==> config.mk <==
export PLATFORM = asap7
export DESIGN_NAME = bfly_addsub
export DESIGN_NICKNAME = d
export VERILOG_FILES = /design/src/rtl/bfly_addsub.sv
export SDC_FILE = /design/constraint.sdc
export NUM_CORES = 1
export LEC_CHECK = 0
export BUFFER_PORTS_ARGS = -buffer_cell BUFx2_ASAP7_75t_R
export CORE_MARGIN = 0.5
export CORE_UTILIZATION = 45
export CORNER = BC
export CTS_CLUSTER_SIZE = 24
export DETAILED_ROUTE_END_ITERATION = 16
export PLACE_DENSITY = 0.75
export SLEW_MARGIN = 10
export SYNTH_ARGS = -nofsm -noshare
export SYNTH_HDL_FRONTEND = slang
export SYNTH_SLANG_ARGS = --single-unit
export TNS_END_PERCENT = 5
==> constraint.sdc <==
# times in ps, capacitances in fF
create_clock -name clk -period 940 [get_ports clk]
set_clock_uncertainty 10 [all_clocks]
set_input_delay 94 -clock clk [delete_from_list [all_inputs] [get_ports clk]]
set_output_delay 94 -clock clk [all_outputs]
set_load 1 [all_outputs]
==> src/rtl/bfly_addsub.sv <==
// rtl/bfly_addsub.sv - NTT butterfly modular add/subtract stage, 2-deep valid/ready pipeline
// S1 forms raw x+t and x-t; S2 folds them back into [0, q) and feeds the outputs.
module bfly_addsub #(
  parameter int BIT_WIDTH = 54
) (
  input  logic                 clk,
  input  logic                 rst,
  input  logic [BIT_WIDTH-1:0] q_in,
  input  logic                 q_load,
  input  logic [BIT_WIDTH-1:0] x_in,
  input  logic [BIT_WIDTH-1:0] t_in,
  input  logic                 in_valid,
  output logic                 in_ready,
  output logic                 out_valid,
  input  logic                 out_ready,
  output logic [BIT_WIDTH-1:0] sum_out,
  output logic [BIT_WIDTH-1:0] diff_out,
  output logic                 busy,
  output logic                 q_load_err,
  output logic [31:0]          out_cnt
);

  logic [BIT_WIDTH-1:0] q_reg;
  logic                 s1_valid;
  logic                 s2_valid;
  logic [BIT_WIDTH:0]   s1_s;
  logic [BIT_WIDTH:0]   s1_d;
  logic                 s1_adv;
  logic                 s2_adv;
  logic [BIT_WIDTH-1:0] sum_nxt;
  logic [BIT_WIDTH-1:0] diff_nxt;

  assign s2_adv    = !s2_valid || out_ready;
  assign s1_adv    = !s1_valid || s2_adv;
  assign in_ready  = s1_adv;
  assign busy      = s1_valid || s2_valid;
  assign out_valid = s2_valid;

  // Corrections are done in BIT_WIDTH bits; the dropped carry cannot affect the truncated result.
  always_comb begin
    sum_nxt  = s1_s[BIT_WIDTH-1:0];
    diff_nxt = s1_d[BIT_WIDTH-1:0];
    if (s1_s >= {1'b0, q_reg}) begin
      sum_nxt = s1_s[BIT_WIDTH-1:0] - q_reg;
    end
    if (s1_d[BIT_WIDTH]) begin
      diff_nxt = s1_d[BIT_WIDTH-1:0] + q_reg;
    end
  end

  always_ff @(posedge clk) begin
    if (rst) begin
      q_reg      <= '0;
      q_load_err <= 1'b0;
      s1_valid   <= 1'b0;
      s1_s       <= '0;
      s1_d       <= '0;
      s2_valid   <= 1'b0;
      sum_out    <= '0;
      diff_out   <= '0;
      out_cnt    <= '0;
    end else begin
      // The modulus may only change while nothing in flight depends on it.
      if (q_load) begin
        if (busy) begin
          q_load_err <= 1'b1;
        end else begin
          q_reg <= q_in;
        end
      end
      if (s1_adv) begin
        s1_valid <= in_valid;
        if (in_valid) begin
          s1_s <= {1'b0, x_in} + {1'b0, t_in};
          s1_d <= {1'b0, x_in} - {1'b0, t_in};
        end
      end
      if (s2_adv) begin
        s2_valid <= s1_valid;
        if (s1_valid) begin
          sum_out  <= sum_nxt;
          diff_out <= diff_nxt;
        end
      end
      if (s2_valid && out_ready) begin
        out_cnt <= out_cnt + 32'd1;
      end
    end
  end

endmodule

==> metrics.txt, run 1 <==
Hold Buf Count CTS=0; share of cells above drive strength 1=49.6%; dpl hpwl=8830 um; buffers added on ports=310; PostCTS Resize Cnt=0; FFs w/ async S/R, synth=0%; root buffer cell=BUFx8; worst slew pin tran=247 ps; post-route ant nets=0; worst rel slew slack=22.7%; via count of the first global-routing pass=28809; post-route insts no fill=4138; Placer Congestion=0.626; Synth Warn #=1; FF+latch count, synth=306; grt ovf=0; Crit Path Class=flop to flop; crit path launch type=flop; Pre-antenna DRT Iters=5; final setup TNS=0 ps; post-CTS setup buffers=0; # DRC=0; Critical Path AT=513 ps; dpl cells=4110; vias per cell=8.05; status=finished, final reports clean; Post-synth top cells=AND2x2, INVx1, XNOR2x2; Critical Path RT=995 ps; # setup viols final=0; chip height=32.3 um; Clk Latency, worst-skew pair=72 ps; max-slew violations=0; number of max-cap violations=0; Core Area=969 sq um; row count=115; CTS clock-pin slew for the worst setup and hold paths=15 ps; Die Wd=32.3 um; ys flop type=DFFHQNx1; Inserted Diodes=0; first-pass GRT wire length=15700 um; DRT M2 WL=4420 um; clock buffer depth=3; Gate Count Post-Synth=3728; clock sinks=306; DIE AREA=1040 sq um; largest net degree at the start of global routing=116; Hold Crit Class=flop to flop; largest area contributor in the netlist=DFFHQNx1; via count=33300; Seq/Total Area, Yosys=20.3%; Worst path top cell family by delay=compound AO/OA/AOI/OAI gates; FMAX=2.18 GHz; M3 WL=4800 um; VDD IR max=2.22 mV; P&R area growth vs syn=5.31%; CP peak stage delay=89 ps; CTS H-tree depth=1; Worst Setup End Kind=flop; initial drt markers=947; leading post-synthesis cells by cell area=DFFHQNx1, XNOR2x2, AND2x2; TritonCTS Buffers=18; Final Hold Fails=0; crit-path max FO=68; Synth Net Count=3899; fin crit period=459 ps; Biggest register=s1_s; worst path cell trace=OA211x2 > AO211x2 > NOR3x1 > OA21x2 > AO221x1 > AO21x1 > OA21x2 > AND3x1 > XNOR2x2 > OA211x2; Placed Area=456 sq um; IO Count=311; CTS tree=built; WL per Instance=2.58 um; Nets=4013; Setup WS pre-CTS=423 ps; power density cells=4320 nW/um^2; Pleak=324 nW; M4 WL=1250 um; max FFs per register=55; Routed Wire Length=10700 um; Finished Cell Area=464 sq um; Buf/Inv on CP=0; mean post-synth cell area=0.118 sq um; RSZ-0062 raised after global routing=false; Netlist cell types=40; mapped cell area=441 sq um; Starting Density=45.5%; Slowest-stage cell, CP=OA21x2; Layout fillers=5152; Final WS setup=481 ps; crit share post-route=48.8%; Hold Slack=25.8 ps; Synth top area share=20.3%; Tot GR Track Use=11.8%; most instantiated library cell after synthesis=AND2x2
-- where the power goes --
group          leakage (nW)  internal, mW  switching (mW)
sequential             49.6         0.551          0.0759
combinational           267         0.531           0.441
clock                  7.60         0.220           0.188
-- per-layer routing --
layer / vias up / GRT usage [%] / share of wire [%]
M7: - / 0 / 0
M2: 18275 / 30.5 / 41
M4: 217 / 3.10 / 12
M6: 0 / 0 / 0
M3: 1879 / 22.4 / 45
M5: 0 / 1.53 / 2.0
M1: 12929 / - / -
-- cell type report --
type / count / area, sq um / share of cell area (%)
Multi-Input combinational cell: 2828 / 319 / 68.7
Sequential cell: 306 / 89.2 / 19.2
Timing Repair Buffer: 320 / 23.6 / 5.08
Inverter: 368 / 16.1 / 3.48
Tap cell: 288 / 8.40 / 1.81
Clock buffer: 24 / 7.12 / 1.53
Clock inverter: 4 / 0.700 / 0.151
-- cell families (layout without fill, tap and decap cells) --
logic type / count (synthesis) / after routing / share of synthesized area [%]
adder cells (fa/ha/maj): 168 / 168 / 5.07
AO/OA/AOI/OAI: 1032 / 1032 / 27.1
XOR/XNOR: 440 / 440 / 16.0
AND/OR/NAND/NOR: 1188 / 1188 / 24.1
flip-flops: 306 / 306 / 20.3
buffers and inverters: 594 / 716 / 7.40
-- layout by cell type (no fill, tap or decap), types with 72 or more instances in the layout --
cell type,netlist,layout
BUFx2,225,310
OR2x2,99,99
INVx1,367,366
AO21x1,316,315
NAND2x1,287,286
OAI21x1,72,72
XNOR2x2,322,322
OA211x2,252,252
NOR2x1,95,95
XOR2x2,116,116
AND2x2,410,410
OA21x2,135,135
AND3x1,92,92
MAJx2,164,164
OR3x1,109,109
DFFHQNx1,306,306
-- per-stage QoR --
stage               utilization, %  power (mW)
global placement              47.1        1.60
detailed placement            47.1        1.61
CTS                           47.9        2.00
floorplan                        -        1.48
global route                  47.9        2.06
finish                        47.9        2.01
-- worst paths after layout --
| kind | from | to | slack (ps) | depth (start not counted) |
|---|---|---|---|---|
| max reg2reg | s1_s[0] | sum_out[9] | 481 | 10 |
| min | diff_out[37] | diff_out[37] | 26 | 1 |
| max | s1_s[0] | sum_out[9] | 481 | 10 |
| min reg2reg | diff_out[37] | diff_out[37] | 26 | 1 |
(Power assumes the default switching activity.)
==> run 2, diff against run 1 <==
clock period = 450 ps   (was 940 ps; I/O delays follow)
==> metrics.txt, run 2 (synthesis results as in run 1) <==
chip height=32.3 um; Routed Wire Length=10900 um; Biggest register=s1_s; Overall Power=4.18 mW; Pre-antenna DRT Iters=6; Inserted Diodes=0; Critical Path AT=443 ps; Reg2Reg Setup Slack=54 ps; Pint=2.71 mW; final setup TNS=0 ps; crit share post-route=88.1%; via count of the first global-routing pass=29244; crit path launch type=flop; largest net degree at the start of global routing=87; worst rel slew slack=12.8%; Tot GR Track Use=12.0%; fin crit period=396 ps; Worst Setup SP=out_valid; Critical Path RT=497 ps; CTS clock-pin slew for the worst setup and hold paths=17 ps; Hold Crit Class=input port to flop; Die Wd=32.3 um; row count=115; Placer Congestion=0.626; Reg power frac=31.0%; power density cells=8820 nW/um^2; grt ovf=0; Setup WS pre-CTS=35.9 ps; Nets=4150; worst slew pin tran=279 ps; max-slew violations=0; number of max-cap violations=0; Worst path top cell family by delay=simple AND/OR/NAND/NOR gates; Layout fillers=5094; CP most frequent cell=OR5x1; # setup viols final=0; FMAX=2.52 GHz; worst path cell trace=OR5x1 > OR5x1 > OR5x1 > OR3x1 > OR5x1 > OR4x1 > OR4x1 > OR5x1 > XNOR2x1 > AND2x2; Worst Setup EP=out_cnt[31]; via count=33977; Worst Setup End Kind=flop; switch share=35.2%; Final Hold Fails=0; commonest non-fill, non-tap cell in the layout=BUFx2; clock buffer depth=3; post-route ant nets=0; clock sinks=306; Layout Utilization=48.9%; CTS H-tree depth=1; initial drt markers=833; CP peak stage delay=52 ps; root buffer cell=BUFx8; VDD IR max=5.76 mV; Worst Reg-to-Reg Cells=10; status=finished, final reports clean; Buf/Inv on CP=0; Clock power frac=19.4%; # DRC=0; Crit Path Class=flop to flop; RR Startpoint=out_valid; dpl hpwl=9050 um; Slowest-stage cell, CP=DFFHQNx1; Switch Pwr=1.47 mW; RSZ-0062 raised after global routing=false; P&R area growth vs syn=7.61%; DIE AREA=1040 sq um; Starting Density=45.5%; Final WS setup=53.8 ps; WL per Instance=2.55 um; most frequent cells in the layout=BUFx2, AND2x2, INVx1; Placed Area=459 sq um; post-CTS setup buffers=0; max FFs per register=55; IO Count=311; Logic pwr share=49.6%; vias per cell=7.95; Finished Cell Area=474 sq um; TritonCTS Buffers=17; Core Area=969 sq um; buffers added on ports=310; crit-path max FO=6; Pleak=332 nW; first-pass GRT wire length=16000 um; Levels on crit path=10; share of cells above drive strength 1=51.4%; Reg-to-Reg End=out_cnt[31]; Clk Latency, worst-skew pair=72 ps; CTS tree=built
[run 2: power by group through the flow]
stage	clock network [mW]	logic [mW]	registers, mW
floorplan	0	1.85	1.25
global placement	0	2.03	1.33
finish	0.812	2.07	1.30
CTS	0.817	2.06	1.30
global route	0.843	2.14	1.30
detailed placement	0	2.04	1.33
[run 2: area by class of cell]
class	count	area, sq um	share of cell area, %
inverters	368	16.1	3.40
repair buffers	458	34.4	7.26
clock inverters	2	0.262	0.0553
flip-flops and latches	306	89.2	18.8
well taps	288	8.40	1.77
multi-input cells	2828	319	67.2
clock buffers	24	6.82	1.44
[run 2: stage by stage]
step / instances / hold WS (ps)
6_report: 4274 / 3.28
5_1_grt: 4274 / -0.285
4_1_cts: 4269 / 0.104
3_5_place_dp: 4144 / 27.0
3_3_place_gp: 4144 / 25.7
2_1_floorplan: 3728 / 24.3
[run 2: worst reg2reg max path, stage delays in order (launching register included)]
cell      delay (ps)
DFFHQNx1          52
OR5x1             36
OR5x1             36
OR5x1             44
OR3x1             34
OR5x1             40
OR4x1             31
OR4x1             37
OR5x1             39
XNOR2x1           10
AND2x2            16
[run 2: repair_timing]
| action | CTS | global route |
|---|---|---|
| hold buffers | 99 | 5 |
| endpoints found under the setup margin | 0 | 0 |
| gates resized for setup | 0 | 0 |
| endpoints found under the hold margin | 57 | 5 |
[run 2: worst min-delay path by stage]
stage / start / end / slack, ps / cells after the start
finish: q_in[21] / q_reg[21] / 3 / 3
global placement: diff_out[37] / diff_out[37] / 26 / 1
global route: q_in[21] / q_reg[21] / -0.3 / 3
CTS: q_in[23] / q_reg[23] / 0.1 / 3
detailed placement: diff_out[37] / diff_out[37] / 27 / 1
floorplan: diff_out[37] / diff_out[37] / 24 / 1
[run 2: layer usage]
layer	global-route usage, %	vias to the layer above	wire, um
M6	0	0	0
M5	1.62	0	224
M3	23.0	2036	4900
M2	31.3	18524	4540
M1	-	13199	-
M4	2.62	218	1230
M7	0	-	0
